--- src/rtl/alu_pkg.sv ---
// Shared opcode encodings, decode helpers and issue FSM states
// for the vector ALU issue path and the ALU controller.
package alu_pkg;

  typedef enum logic [3:0] {
    INST_ANDVE = 4'd0,
    INST_ANDVV = 4'd1,
    INST_ORVE  = 4'd2,
    INST_ORVV  = 4'd3,
    INST_XORE  = 4'd4,
    INST_XORVV = 4'd5,
    INST_ADDVV = 4'd6,
    INST_SUBVV = 4'd7,
    INST_SLLVV = 4'd8,
    INST_SRLVV = 4'd9,
    INST_SVV   = 4'd10,
    INST_SVE   = 4'd11,
    INST_RVV   = 4'd12,
    INST_RVE   = 4'd13
  } inst_op_e;

  typedef enum logic [1:0] {
    IDLE,
    START,
    WAIT_RDY,
    WB
  } issue_state_e;

  function automatic logic is_vector_scalar(
    input logic [3:0] op
  );
    return op inside {INST_ANDVE, INST_ORVE,
                      INST_XORE, INST_SVE,
                      INST_RVE};
  endfunction

  function automatic logic is_legal_alu_op(
    input logic [3:0] op
  );
    return op <= INST_RVE;
  endfunction

endpackage

--- src/rtl/alu_issue_ctrl_fifo.sv ---
// Circular instruction queue between decode and the issue FSM.
// Head entry is presented combinationally on rdata.
module vec_instr_fifo #(
  parameter int WIDTH = 13,
  parameter int DEPTH = 4
) (
  input  logic             clk,
  input  logic             reset,
  input  logic             push,
  input  logic             pop,
  input  logic [WIDTH-1:0] wdata,
  output logic [WIDTH-1:0] rdata,
  output logic             full,
  output logic             empty
);

  localparam int AW = $clog2(DEPTH);

  logic [WIDTH-1:0] mem_q [DEPTH];
  logic [AW-1:0]    wr_q;
  logic [AW-1:0]    rd_q;
  logic [AW:0]      cnt_q;
  logic             do_push;
  logic             do_pop;

  assign full    = cnt_q == (AW+1)'(DEPTH);
  assign empty   = cnt_q == '0;
  assign do_push = push && !full;
  assign do_pop  = pop && !empty;
  assign rdata   = mem_q[rd_q];

  always_ff @(posedge clk or posedge reset) begin
    if (reset) begin
      wr_q  <= '0;
      rd_q  <= '0;
      cnt_q <= '0;
    end else begin
      if (do_push) wr_q <= wr_q + AW'(1);
      if (do_pop)  rd_q <= rd_q + AW'(1);
      cnt_q <= cnt_q + (AW+1)'(do_push)
                     - (AW+1)'(do_pop);
    end
  end

  // Storage needs no reset: pointers define validity.
  always_ff @(posedge clk) begin
    if (do_push) mem_q[wr_q] <= wdata;
  end

endmodule

--- src/rtl/alu_issue_ctrl.sv ---
// Queues decoded vector ALU instructions and issues them one at a
// time over the start/ready handshake, with writeback and watchdog.
module alu_issue_ctrl
  import alu_pkg::*;
#(
  parameter int REG_ADDR_W = 3,
  parameter int FIFO_DEPTH = 4,
  parameter int TIMEOUT    = 8
) (
  input  logic                  clk,
  input  logic                  reset,
  input  logic                  instr_valid,
  output logic                  instr_ready,
  input  logic [3:0]            instr_op,
  input  logic [REG_ADDR_W-1:0] instr_vd,
  input  logic [REG_ADDR_W-1:0] instr_vs1,
  input  logic [REG_ADDR_W-1:0] instr_vs2,
  output logic                  alu_start,
  output logic [3:0]            alu_op,
  input  logic                  alu_rdy,
  output logic [REG_ADDR_W-1:0] rf_rd_addr_a,
  output logic [REG_ADDR_W-1:0] rf_rd_addr_b,
  output logic                  src_b_scalar,
  output logic                  wb_en,
  output logic [REG_ADDR_W-1:0] wb_addr,
  output logic                  busy,
  output logic                  illegal_op,
  output logic                  timeout_err
);

  localparam int W  = REG_ADDR_W;
  localparam int EW = 4 + 3 * W;
  localparam int CW = $clog2(TIMEOUT);

  issue_state_e state_q, state_d;
  logic [CW-1:0] cnt_q, cnt_d;
  logic [3:0]    op_q;
  logic [W-1:0]  vd_q, vs1_q, vs2_q;
  logic          scl_q, ill_q, tmo_q, tmo_d;
  logic          full, empty, pop, hs, push;
  logic [EW-1:0] head;
  logic [3:0]    hd_op;

  assign instr_ready = !full && !reset;
  assign hs          = instr_valid && instr_ready;
  assign push        = hs && is_legal_alu_op(instr_op);
  assign hd_op       = head[EW-1 -: 4];

  vec_instr_fifo #(
    .WIDTH (EW),
    .DEPTH (FIFO_DEPTH)
  ) u_fifo (
    .clk   (clk),
    .reset (reset),
    .push  (push),
    .pop   (pop),
    .wdata ({instr_op, instr_vd,
             instr_vs1, instr_vs2}),
    .rdata (head),
    .full  (full),
    .empty (empty)
  );

  always_comb begin
    state_d = state_q;
    cnt_d   = cnt_q;
    pop     = 1'b0;
    tmo_d   = 1'b0;
    unique case (state_q)
      IDLE: begin
        if (!empty) begin
          pop     = 1'b1;
          state_d = START;
        end
      end
      START: begin
        state_d = WAIT_RDY;
        cnt_d   = '0;
      end
      WAIT_RDY: begin
        if (alu_rdy) begin
          state_d = WB;
        end else if (cnt_q == CW'(TIMEOUT - 1)) begin
          state_d = IDLE;
          tmo_d   = 1'b1;
        end else begin
          cnt_d = cnt_q + CW'(1);
        end
      end
      WB: begin
        if (!empty) begin
          pop     = 1'b1;
          state_d = START;
        end else begin
          state_d = IDLE;
        end
      end
      default: state_d = IDLE;
    endcase
  end

  always_ff @(posedge clk or posedge reset) begin
    if (reset) begin
      state_q <= IDLE;
      cnt_q   <= '0;
      op_q    <= '0;
      vd_q    <= '0;
      vs1_q   <= '0;
      vs2_q   <= '0;
      scl_q   <= 1'b0;
      ill_q   <= 1'b0;
      tmo_q   <= 1'b0;
    end else begin
      state_q <= state_d;
      cnt_q   <= cnt_d;
      ill_q   <= hs && !is_legal_alu_op(instr_op);
      tmo_q   <= tmo_d;
      // Operand fields hold until the next pop.
      if (pop) begin
        op_q  <= hd_op;
        vd_q  <= head[3*W-1 -: W];
        vs1_q <= head[2*W-1 -: W];
        vs2_q <= head[W-1:0];
        scl_q <= is_vector_scalar(hd_op);
      end
    end
  end

  assign alu_start    = state_q == START;
  assign wb_en        = state_q == WB;
  assign alu_op       = op_q;
  assign rf_rd_addr_a = vs1_q;
  assign rf_rd_addr_b = vs2_q;
  assign src_b_scalar = scl_q;
  assign wb_addr      = vd_q;
  assign illegal_op   = ill_q;
  assign timeout_err  = tmo_q;
  assign busy         = !empty || state_q != IDLE;

endmodule

--- config.mk ---
export PLATFORM = ihp-sg13g2
export DESIGN_NAME = alu_issue_ctrl
export DESIGN_NICKNAME = d
export VERILOG_FILES = /design/src/rtl/alu_pkg.sv /design/src/rtl/alu_issue_ctrl_fifo.sv /design/src/rtl/alu_issue_ctrl.sv
export SDC_FILE = /design/constraint.sdc
export NUM_CORES = 1
export LEC_CHECK = 0
export BUFFER_PORTS_ARGS = -buffer_cell sg13g2_buf_2
export CELL_PAD_IN_SITES_DETAIL_PLACEMENT = 0
export CELL_PAD_IN_SITES_GLOBAL_PLACEMENT = 2
export CORE_MARGIN = 20
export CORE_UTILIZATION = 30
export CTS_CLUSTER_SIZE = 6
export DETAILED_ROUTE_END_ITERATION = 8
export PLACE_DENSITY_LB_ADDON = 0.1
export SETUP_SLACK_MARGIN = 0.15
export SLEW_MARGIN = 10
export SYNTH_ARGS = -nofsm -noshare
export SYNTH_HDL_FRONTEND = slang
export SYNTH_SLANG_ARGS = --single-unit
--- constraint.sdc ---
create_clock -name clk -period 2.5 [get_ports clk]
set_input_delay 0.375 -clock clk [delete_from_list [all_inputs] [get_ports clk]]
set_output_delay 0.375 -clock clk [all_outputs]
set_load 0.01 [all_outputs]
; After elaboration in Yosys (flattened, before gate mapping)
; Memories as Yosys holds them, arrays and structs flattened.
; Index checks and enable logic that the tools add are counted.
[totals]
input_bits = 17
register_bits = 28
output_inout_bits = 20
elab_cells = 67
n_memories = 1
ramBits = 52
[classes]
muxes = 15
n_eq_ne = 13
n_reduce_logical = 20
add_sub_neg = 5
magnitude_cmp = 1
[mem_list]
columns = memory, depth, word_bits, read_ports, rd_ports_with_merged_regs, wr, line
row1 = u_fifo.mem_q, 4, 13, 1, 0, 1, alu_issue_ctrl_fifo.sv:19  ; logic [WIDTH-1:0] mem_q [DEPTH];
[ops]
columns = cell, n
row1 = "equality test 4 bit, second input constant", 2
row2 = two-way mux 1 bit, 8
row3 = case mux 2 bit (4 select lines), 1
row4 = "equality test 3 bit, second input constant", 2
row5 = logical AND 1 bit, 6
row6 = two-way mux 2 bit, 3
row7 = two-way mux 3 bit, 2
row8 = "!= test 2 bit, second input constant", 3
row9 = case mux 3 bit (2 select lines), 1
row10 = nonzero test 5 bit, 1
row11 = "adder 2 x 1 -> 2 bit, second input constant", 2
row12 = "equality test 2 bit, second input constant", 2
row13 = "equality test 4 x 2 -> 1 bit, second input constant", 1
row14 = "equality test 4 x 3 -> 1 bit, second input constant", 1
row15 = "less-or-equal comparator 4 bit, second input constant", 1
row16 = logical NOT 1 bit, 4
row17 = logical NOT 4 bit, 1
row18 = nonzero test 2 bit, 2
row19 = adder 3 x 1 -> 3 bit, 1
row20 = "adder 3 x 1 -> 3 bit, second input constant", 1
row21 = logical NOT 3 bit, 1
row22 = "!= test 3 bit, second input constant", 1
row23 = AND reduction 3 bit, 1
row24 = subtractor 3 x 1 -> 3 bit, 1
row25 = other kinds (5), 5

; Logic depth before layout (Yosys ltp)
; Gate-level depths: netlist (run 1).
[logic_depth]
word_depth = 8
mapped_depth = 8
depth_no_buf = 5

; Modules after synthesis
; From an unflattened synthesis (run 1), not the netlist that was laid out.
[unflattened]
cells_unflattened = 249
hier_area_um2 = 6575.4
[modules_own_cells]
columns = module, cells_each, area_each_um2, seq_area_each_um2, n_inst
row1 = vec_instr_fifo, 175, 4902.5, 2890.3, 1
row2 = alu_issue_ctrl, 74, 1672.9, 1028.8, 1

; Least setup slack after synthesis (run 1)
; Ideal clock, no wire load.
[synth_path]
path_kind = input -> register
startpoint = input reset
endpoint = memory u_fifo.mem_q[3][0]
n_path_buf = 3
path_slack_ps = 1231
stages = 7
required_ps = 2378
setup_time_ps = 122
arrival_time_ps = 1147
path_cell_list = a21oi_2 > and3_1 > buf_8 > and3_1 > buf_8 > buf_8 > mux2_1
[synth_between]
elab_chain_len = 7
[synth_rtl]
columns = element, line
row1 = from (decl), alu_issue_ctrl.sv:11  ; input logic reset,
row2 = logical NOT 1 bit (no line), n/a
row3 = logical AND 1 bit, alu_issue_ctrl.sv:44  ; assign instr_ready = !full && !reset;
row4 = logical AND 1 bit, alu_issue_ctrl.sv:45  ; assign hs = instr_valid && instr_ready;
row5 = logical AND 1 bit, alu_issue_ctrl.sv:46  ; assign push = hs && is_legal_alu_op(instr_op);
row6 = logical AND 1 bit, alu_issue_ctrl_fifo.sv:28  ; assign do_push = push && !full;
row7 = two-way mux 1 bit, alu_issue_ctrl_fifo.sv:47  ; if (do_push) mem_q[wr_q] <= wdata;
row8 = two-way mux 1 bit (implied by the code), alu_issue_ctrl_fifo.sv:47
row9 = to (decl), alu_issue_ctrl_fifo.sv:19
; Every way passes these cells.

; Final worst setup path (run 1)
[layout_path]
startpoint = register u_fifo.cnt_q[2]
endpoint = memory u_fifo.mem_q[3][12]
[layout_between]
elab_chain_len = 8
[layout_rtl]
columns = element, line
row1 = from (decl), alu_issue_ctrl_fifo.sv:22  ; logic [AW:0] cnt_q;
row2 = from (signal assigned), alu_issue_ctrl_fifo.sv:40  ; cnt_q <= cnt_q + (AW+1)'(do_push)
row3 = equality test 3 bit *, alu_issue_ctrl_fifo.sv:26  ; assign full = cnt_q == (AW+1)'(DEPTH);
row4 = logical NOT 1 bit *, "alu_issue_ctrl_fifo.sv:28, alu_issue_ctrl.sv:44"
row5 = logical AND 1 bit, alu_issue_ctrl.sv:44
row6 = logical AND 1 bit, alu_issue_ctrl.sv:45
row7 = logical AND 1 bit, alu_issue_ctrl.sv:46
row8 = logical AND 1 bit *, alu_issue_ctrl_fifo.sv:28
row9 = two-way mux 1 bit *, alu_issue_ctrl_fifo.sv:47
row10 = two-way mux 1 bit (implied by the code) *, alu_issue_ctrl_fifo.sv:47
; Mark *: on every way between the ends. The rest lies on a longest branch, timed or not.

==> run metrics, run 1 <==
status=finished, violations left; failing checks=fanout limit; Sw Ratio=20.55%; minimum clock period=1488 ps; Placer Congestion=0.4740; largest family of logic cells by synthesized area=multiplexers; Cell Area, Placed=0.007091 mm^2; mean routed wirelength per cell=30.48 um; post-route cell area=0.007840 mm^2; antenna violations before repair=0; Initial Util=30.84%; final hold vios=0; Sink Count=80; power density over the cells=695.3 mW/mm^2; leading cell types by count after synthesis=dfrbpq_1, mux2_1, mux4_1; insertion delay to the later sink of the worst-skew pair=290 ps; final cycle utilization of the critical path=59.53%; vias per std cell=5.914; most frequent cell after synthesis=dfrbpq_1; endpoints failing setup=0; WP data required=2670 ps; CP arrival=1660 ps; power share of the sequential group=51.6%; post-synthesis instance total=240; mean post-synth cell area=27.02 um^2; Post-Syn Area=0.006485 mm^2; XOR/XNOR Fraction of Synth Area=0.8954%; DR vias=2052; largest area contributor in the netlist=dfrbpq_1; CP Max Fanout=8; number of global-route vias before repair=2309; nets=366; simple-gate area share of the yosys netlist=5.400%; clock skew=2.161 ps; Finished Core Util=37.28%; #FFs+latches synth=80; die area=0.03498 mm^2; core area=0.02103 mm^2; Sw Pwr=0.001120 W; DIE HEIGHT=187.0 um; layout cell share with drive strength beyond 1=17.29%; Max Root-Sink Buffers=2; diode count=0; first-pass GRT wire length=16420 um; clock root buffer master=buf_8; CTS Buf Count=17; ranking of synthesized cells by area=dfrbpq_1, mux2_1, mux4_1; post-route ant nets=0; worst vdd ir=4581 uV; CTS tree=done; Startpoint Class=register; initial detailed-routing violation count=72; final hold slack=246.9 ps; Achievable Freq=0.6720 GHz; Port Buffers=36; post-synth top area share=60.44%; post-synthesis compound-gate area fraction=2.909%; filler cell count=1297; final WL=10580 um; post-synthesis mux area share=26.39%; number of synthesis warnings=1; Hold-fix buffers, CTS=0; largest net degree at the start of global routing=17; Die Width=187.0 um; max-fanout violation count=1; Max H-tree Level=4; Clk pwr share=25.0%; RSZ-0062 raised after global routing=false; sequential element share of the synthesized area=60.44%; slew margin rel.=88.02%; crit path capture type=register; I/O pins=37; max cap viols=0; Max Slew Vio Count=0; num rows=38; # Taps=0; Synth cell types=30; LEAKAGE=874.5 nW; P&R area growth vs syn=20.90%; Hold Path Class=in -> reg; GRT Total Usage=4.399%; Post-CTS Setup Repair Bufs=0; worst-margin pin slew=300.3 ps; critical path class=reg -> reg; DR pass1 iterations=4; # DRC=0; predominant post-synthesis flop cell=dfrbpq_1; P_int=0.004330 W; setup TNS=0 ps; Logic pwr share=23.4%; Remaining Overflow, GRT=0; PostCTS Resize Cnt=0; Clock transition at path regs=30 ps; DP HPWL=7535 um
==> placed cells by master, fill, tap and decap left out, drive strengths merged, types with 2 or more instances in the layout <==
master	synthesis	final
buf	13	69
o21ai	4	4
nor3	6	6
mux2	67	67
or2	4	4
dfrbpq	80	80
a221oi	2	2
nor2b	4	4
xnor2	3	3
and2	4	4
tiehi	1	52
a21oi	9	9
nand2	2	2
and3	2	2
inv	7	7
nor2	7	7
mux4	13	13
a21o	2	2
nand3	5	5
==> final timing paths <==
path	start	end	cells past startpoint	slack [ps]
max	u_fifo.cnt_q[2]$_DFF_PP0_	u_fifo.mem_q[3][12]$_DFFE_PP_	6	1010
min	instr_valid	illegal_op$_DFF_PP0_	3	250
max reg2reg	u_fifo.cnt_q[2]$_DFF_PP0_	u_fifo.mem_q[3][12]$_DFFE_PP_	6	1010
min reg2reg	alu_op[2]$_DFFE_PP0P_	alu_op[2]$_DFFE_PP0P_	1	310
max in group asynchronous	reset	rf_rd_addr_a[2]$_DFFE_PP0P_	4	1510
min in group asynchronous	reset	state_q[0]$_DFFE_PP0P_	2	470
==> registers in the layout (all words and copies together), names as in the netlist, 2 cells and up <==
name,count
u_fifo.cnt_q,3
state_q,2
u_fifo.wr_q,2
u_fifo.rd_q,2
wb_addr,3
rf_rd_addr_a,3
u_fifo.mem_q,52
cnt_q,3
alu_op,4
rf_rd_addr_b,3
==> routing by layer <==
metal	vias up	GRT usage (%)	wire, um
Metal3	8	7.373	4897
Metal4	0	0	42
Metal5	-	0	0
Metal2	936	10.56	5638
Metal1	1108	-	-
==> area by class of cell <==
| type | count | area [um^2] | area share (%) |
|---|---|---|---|
| sequential | 80 | 3919 | 49.99 |
| multi-input combinational | 139 | 2308 | 29.44 |
| clock buffer | 17 | 749.3 | 9.558 |
| timing repair buffer | 52 | 448.2 | 5.716 |
| tie | 52 | 377.4 | 4.814 |
| inverter | 7 | 38.10 | 0.4860 |
==> power groups by stage <==
stage / Clock (W) / Sequential, W / Combinational, W
after floorplan: 0 / 0.00276 / 0.00101
after global placement: 0 / 0.00284 / 0.00130
after detailed placement: 0 / 0.00284 / 0.00129
after CTS: 0.00139 / 0.00282 / 0.00131
after global routing: 0.00144 / 0.00287 / 0.00140
final: 0.00137 / 0.00281 / 0.00128
==> through the flow <==
step	cells	power, W	setup slack, ps
after floorplan	291	0.003775	1231
after global placement	330	0.004139	846.5
after detailed placement	330	0.004131	811.4
after CTS	347	0.005523	981.0
after global routing	347	0.005717	873.7
final	347	0.005451	1012
==> critical path, stage by stage, from the launching register on <==
cell	delay, ps
dfrbpq_1	210
nor2b_1	100
a21oi_2	100
and3_1	240
and3_1	330
buf_2	210
mux2_1	180
==> cell families (layout without fill, tap and decap cells) <==
group / count (synthesis) / count (layout)
xor+xnor: 4 / 4
flops: 80 / 80
mux: 80 / 80
compound gates: 18 / 18
other cells: 1 / 52
simple gates: 37 / 37
buf+inv: 20 / 76
Note: power is estimated with default switching activity, not from simulation.
==> run 2, diff against run 1 <==
- clock period: 2.5 -> 1.3 ns (I/O delays scaled with it)
==> run 2 against run 1 <==
Effect of this change: the run still ends with fanout limit unresolved; via count is 3.7% higher; hold slack worse by 160 ps; sequential power is 93% higher; first-iteration DRC count is 9.7% lower; non-clock buffer count is 29 higher; global-route usage hardly changed; final cell count is 13% higher; register-to-register slack worse by 910 ps; combinational power is 110% higher; clock-buffer cell count is 15 higher; clock skew is 5.8 ps higher; critical path type unchanged; critical endpoint is now u_fifo.mem_q[0][0]$_DFFE_PP_; largest cell class unchanged; largest power group unchanged.
==> run metrics, run 2 (synthesized netlist as in run 1, its figures left out) <==
Top reg by flops=u_fifo.mem_q; WP data required=1470 ps (-1200 ps); first-pass GRT wire length=16390 um (-0.22%); nets=395 (+7.9%); insertion delay to the later sink of the worst-skew pair=290 ps (about the same); worst-margin pin slew=281.3 ps (-18.99 ps); Sink Count=80 (unchanged); final cycle utilization of the critical path=92.52% (+33 points); worst vdd ir=11570 uV (+150%); Placer Congestion=0.4734 (-0.13%); commonest cells after routing, fill and taps aside=dfrbpq_1, mux2_1, buf_2, tiehi, buf_1; DR vias=2128 (+3.7%); I/O pins=37 (unchanged); final WL=10750 um (+1.6%); Initial Util=30.84% (unchanged); Hold-fix buffers, CTS=0 (unchanged); hold wc startpoint=instr_valid; CTS tree=done; DR pass1 iterations=4 (unchanged); antenna violations before repair=0 (unchanged); largest net degree at the start of global routing=17 (unchanged); CP arrival=1370 ps (-290 ps); power density over the cells=1309 mW/mm^2 (+88%); max cap viols=0 (unchanged); Reg2Reg Launch Point=u_fifo.cnt_q[2]$_DFF_PP0_; DR WL Metal4=23 um (-45%); Startpoint Class=register; Clock transition at path regs=30 ps (about the same); endpoints failing setup=0 (unchanged); mean routed wirelength per cell=27.50 um (-9.8%); core area=0.02103 mm^2 (unchanged); die area=0.03498 mm^2 (unchanged); Achievable Freq=0.8314 GHz (+24%); worst setup path startpoint=u_fifo.cnt_q[2]$_DFF_PP0_; clock skew=7.946 ps (+5.785 ps); minimum clock period=1203 ps (-285.3 ps); P&R area growth vs syn=29.32%; CP Max Fanout=3 (-5); Max Root-Sink Buffers=2 (unchanged); Port Buffers=36 (unchanged); # DRC=0 (unchanged); max-fanout violation count=1 (unchanged); Die Width=187.0 um (unchanged); Remaining Overflow, GRT=0 (unchanged); Max Slew Vio Count=0 (unchanged); Final Total Pwr=0.01098 W (+100%); Metal3 WL=4943 um (+0.94%); critical path class=reg -> reg; initial detailed-routing violation count=65 (-9.7%); Metal2 WL=5784 um (+2.6%); CTS Buf Count=17 (unchanged); RSZ-0062 raised after global routing=true; num rows=38 (unchanged); Max H-tree Level=4 (unchanged); post-route ant nets=0 (unchanged); status=finished, violations left; DIE HEIGHT=187.0 um (unchanged); layout cell share with drive strength beyond 1=23.27% (+6.0 points); setup TNS=0 ps (unchanged); Hold Path Class=in -> reg; diode count=0 (unchanged); LEAKAGE=853.1 nW (-2.4%); crit path capture type=register; most common cell after layout, fill and taps aside=dfrbpq_1; failing checks=fanout limit; final hold vios=0 (unchanged); DP HPWL=7744 um (+2.8%); vias per std cell=5.442 (-8.0%); max reg flops=52 (unchanged); GRT Total Usage=4.401% (about the same); filler cell count=1269 (-2.2%); # Taps=0 (unchanged); slew margin rel.=88.78% (+0.76 points); number of global-route vias before repair=2417 (+4.7%); clock root buffer master=buf_8
[run 2: changes by cell type in the layout (fill, tap and decap cells not counted)]
cell	previous run	this run
buf_2	39	52
and3_2	0	1
buf_4	0	2
and3_1	2	1
dfrbpq_2	0	3
buf_8	1	12
nor2_2	1	2
dfrbpq_1	80	77
nor2_1	6	5
buf_1	13	31
[run 2: worst paths after layout]
check,to,slack [ps],cells after the start
max,u_fifo.mem_q[0][0]$_DFFE_PP_,100,8
min,illegal_op$_DFF_PP0_,90,3
max reg2reg,u_fifo.mem_q[0][0]$_DFFE_PP_,100,8
min reg2reg,alu_op[0]$_DFFE_PP0P_,310,1
max in group asynchronous,rf_rd_addr_a[0]$_DFFE_PP0P_,700,4
min in group asynchronous,state_q[1]$_DFFE_PP0P_,200,2
[run 2: power by group]
group          total (W)  switching [W]  internal (W)
registers        0.00541       0.000448       0.00496
logic            0.00275       0.000944       0.00181
clock network    0.00281       0.000840       0.00197
total             0.0110        0.00223       0.00874
[run 2: through the flow]
| stage | cells | hold WS [ps] | setup slack (ps) | util (%) | cell area (um^2) |
|---|---|---|---|---|---|
| after global placement | 344 | 307.2 | 75.70 | 34.56 | 7267 |
| final | 391 | 85.31 | 97.18 | 39.88 | 8386 |
| after global routing | 391 | 72.49 | 3.836 | 39.88 | 8386 |
| after detailed placement | 344 | 309.2 | 61.74 | 34.56 | 7267 |
| after CTS | 385 | 58.86 | 33.38 | 39.22 | 8248 |
| after floorplan | 291 | 276.6 | 146.8 | - | 6878 |
[run 2: worst max-delay path: stages (launching register included)]
cell and delay [ps]:
dfrbpq_2 190, nor2b_1 80, a21oi_2 90, nand3_1 170, nor3_2 160, buf_1 100
buf_1 60, buf_2 70, mux2_1 150
[run 2: cell type report]
class                      count  area, um^2  area share, %
inverter                       7       38.10         0.4543
sequential                    80        3925          46.80
clock buffer                  32       858.2          10.23
timing repair buffer          81       876.4          10.45
tie                           52       377.4          4.500
multi-input combinational    139        2312          27.56
[run 2: timing repair]
action	CTS	global route
endpoints found under the hold margin	0	0
resized for setup	9	19
gates cloned	0	0
endpoints found under the setup margin	39	55
pin swaps	5	6
setup buffers	9	6
[run 2: per-layer routing]
| layer | share of wire, % | GRT usage, % | vias up |
|---|---|---|---|
| Metal2 | 54 | 10.28 | 935 |
| Metal5 | 0 | 0 | - |
| Metal3 | 46 | 7.595 | 8 |
| Metal4 | 0.21 | 0 | 0 |
| Metal1 | - | - | 1185 |
==> run 3, diff against run 2 <==
- CORE_UTILIZATION: 30 -> 35
==> run 3 against run 2 <==
Effect of this change: via count rose by 0.47%; largest cell class unchanged; the flow still finishes with violations (fanout limit); sequential share of layout area rose by 2.9 points; critical path depth fell by 2; core utilization up 4.1 points; non-clock buffer count decreased by 9; sequential cell count did not move; critical endpoint is now u_fifo.mem_q[0][3]$_DFFE_PP_; first-iteration DRC count shrank 22%; critical path type unchanged; clock power decreased by 38%; power is 11% lower; die area is 11% lower.
==> run metrics, run 3 (synthesized netlist as in run 1, its figures left out) <==
status=finished, violations left; failing checks=fanout limit; post-route cell area=0.007900 mm^2 (-5.8%); die area=0.03102 mm^2 (-11%); P_int=0.007649 W (-12%); CTS tree=done; nets=386 (-2.3%); # Taps=0 (unchanged); Achievable Freq=0.8673 GHz (+4.3%); Cell Area, Placed=0.007201 mm^2 (-0.90%); RSZ-0062 raised after global routing=true; Die Width=176.1 um (-5.8%); commonest cells after routing, fill and taps aside=dfrbpq_1, mux2_1, tiehi, buf_2, buf_1; Top reg by flops=u_fifo.mem_q; Finished Core Util=43.96% (+4.1 points); number of global-route vias before repair=2411 (-0.25%); slew margin rel.=91.44% (+2.7 points); power density over the cells=1231 mW/mm^2 (-5.9%); Port Buffers=36 (unchanged); Clk pwr share=17.8% (-7.8 points); LEAKAGE=677.2 nW (-21%); Startpoint Class=register; mean routed wirelength per cell=27.88 um (+1.4%); Sink Count=80 (unchanged); largest net degree at the start of global routing=17 (unchanged); layout cell share with drive strength beyond 1=21.20% (-2.1 points); crit path capture type=register; num rows=35 (-7.9%); clock root buffer master=buf_4; DR pass1 iterations=4 (unchanged); Hold Path Class=in -> reg; post-route ant nets=0 (unchanged); I/O pins=37 (unchanged); Max H-tree Level=4 (unchanged); Max Root-Sink Buffers=2 (unchanged); worst vdd ir=9124 uV (-21%); CTS Buf Count=17 (unchanged); clock skew=3.015 ps (-4.931 ps); DR vias=2138 (+0.47%); CP Max Fanout=6 (+3); final hold vios=0 (unchanged); Max Slew Vio Count=0 (unchanged); Sw Pwr=0.002076 W (-7.0%); Hold-fix buffers, CTS=0 (unchanged); worst-margin pin slew=214.5 ps (-66.78 ps); Logic pwr share=26.8% (+1.7 points); Clock transition at path regs=30 ps (about the same); power share of the sequential group=55.4% (+6.1 points); CP arrival=1370 ps (about the same); minimum clock period=1153 ps (-49.85 ps); setup TNS=0 ps (unchanged); initial detailed-routing violation count=51 (-22%); Placer Congestion=0.4735 (about the same); max cap viols=0 (unchanged); Initial Util=36.08% (+5.2 points); insertion delay to the later sink of the worst-skew pair=330 ps (+40 ps); WP data required=1510 ps (+40 ps); vias per std cell=5.597 (+2.8%); critical path class=reg -> reg; core area=0.01797 mm^2 (-15%); max reg flops=52 (unchanged); max-fanout violation count=1 (unchanged); Remaining Overflow, GRT=0 (unchanged); DP HPWL=7975 um (+3.0%); DIE HEIGHT=176.1 um (-5.8%); Sw Ratio=21.35% (+1.0 points); most common cell after layout, fill and taps aside=dfrbpq_1; diode count=0 (unchanged); endpoints failing setup=0 (unchanged); # DRC=0 (unchanged); GRT Total Usage=4.883% (+0.48 points); antenna violations before repair=0 (unchanged); final WL=10650 um (-0.94%); final cycle utilization of the critical path=88.69% (-3.8 points); first-pass GRT wire length=16420 um (+0.22%); Final Total Pwr=0.009726 W (-11%); P&R area growth vs syn=21.82%
==> run 3: cell types whose count changed in the layout (fill, tap and decap cells not counted), sizes merged <==
cell / previous run / this run
buf: 113 / 104
==> run 3: per-stage QoR <==
stage	hold slack, ps	std cells	worst slack, ps
6_report	50.19	382	147.0
5_1_grt	43.88	382	74.10
4_1_cts	49.29	378	132.7
3_5_place_dp	309.4	342	60.35
3_3_place_gp	305.1	342	95.48
2_1_floorplan	276.6	291	146.8
==> run 3: per-layer routing <==
metal / routed length [um] / GRT usage, %
Metal3: 5234 / 8.744
Metal4: 21 / 0
Metal2: 5394 / 11.02
Metal5: 0 / 0
==> run 3: worst max-delay path, stage by stage, from the launching register on <==
cell	delay, ps
dfrbpq_2	190
nor2b_2	80
a21oi_2	100
nand3_1	180
nor3_2	180
buf_8	140
mux2_1	160
==> run 3: worst paths after layout <==
| path | from | to | slack (ps) | cells past startpoint |
|---|---|---|---|---|
| worst min-delay path | instr_valid | illegal_op$_DFF_PP0_ | 50 | 3 |
| max in group asynchronous | reset | u_fifo.cnt_q[2]$_DFF_PP0_ | 820 | 3 |
| min in group asynchronous | reset | cnt_q[0]$_DFFE_PP0P_ | 190 | 2 |
| worst max-delay path | u_fifo.cnt_q[2]$_DFF_PP0_ | u_fifo.mem_q[0][3]$_DFFE_PP_ | 150 | 6 |
| worst min register to register | rf_rd_addr_b[2]$_DFFE_PP0P_ | rf_rd_addr_b[2]$_DFFE_PP0P_ | 320 | 1 |
| worst max register to register | u_fifo.cnt_q[2]$_DFF_PP0_ | u_fifo.mem_q[0][3]$_DFFE_PP_ | 150 | 6 |
==> run 3: layout make-up <==
type / count / area, um^2
clock buffer: 32 / 500.8
fill: 1065 / 10070
inverter: 7 / 38.10
multi-input combinational: 139 / 2315
sequential: 80 / 3926
tie: 52 / 377.4
timing repair buffer: 72 / 742.1
==> run 3: timing repair <==
action / CTS / global route
setup endpoints to repair: 54 / 60
resized for setup: 16 / 14
pin swaps: 4 / 5
setup buffers: 4 / 4
==> run 3: power groups by stage <==
stage	Combinational, W	Sequential, W	Clock, W
4_1_cts	0.00262	0.00541	0.00178
3_3_place_gp	0.00254	0.00544	0
3_5_place_dp	0.00257	0.00543	0
2_1_floorplan	0.00196	0.00531	0
5_1_grt	0.00283	0.00550	0.00188
6_report	0.00261	0.00539	0.00173
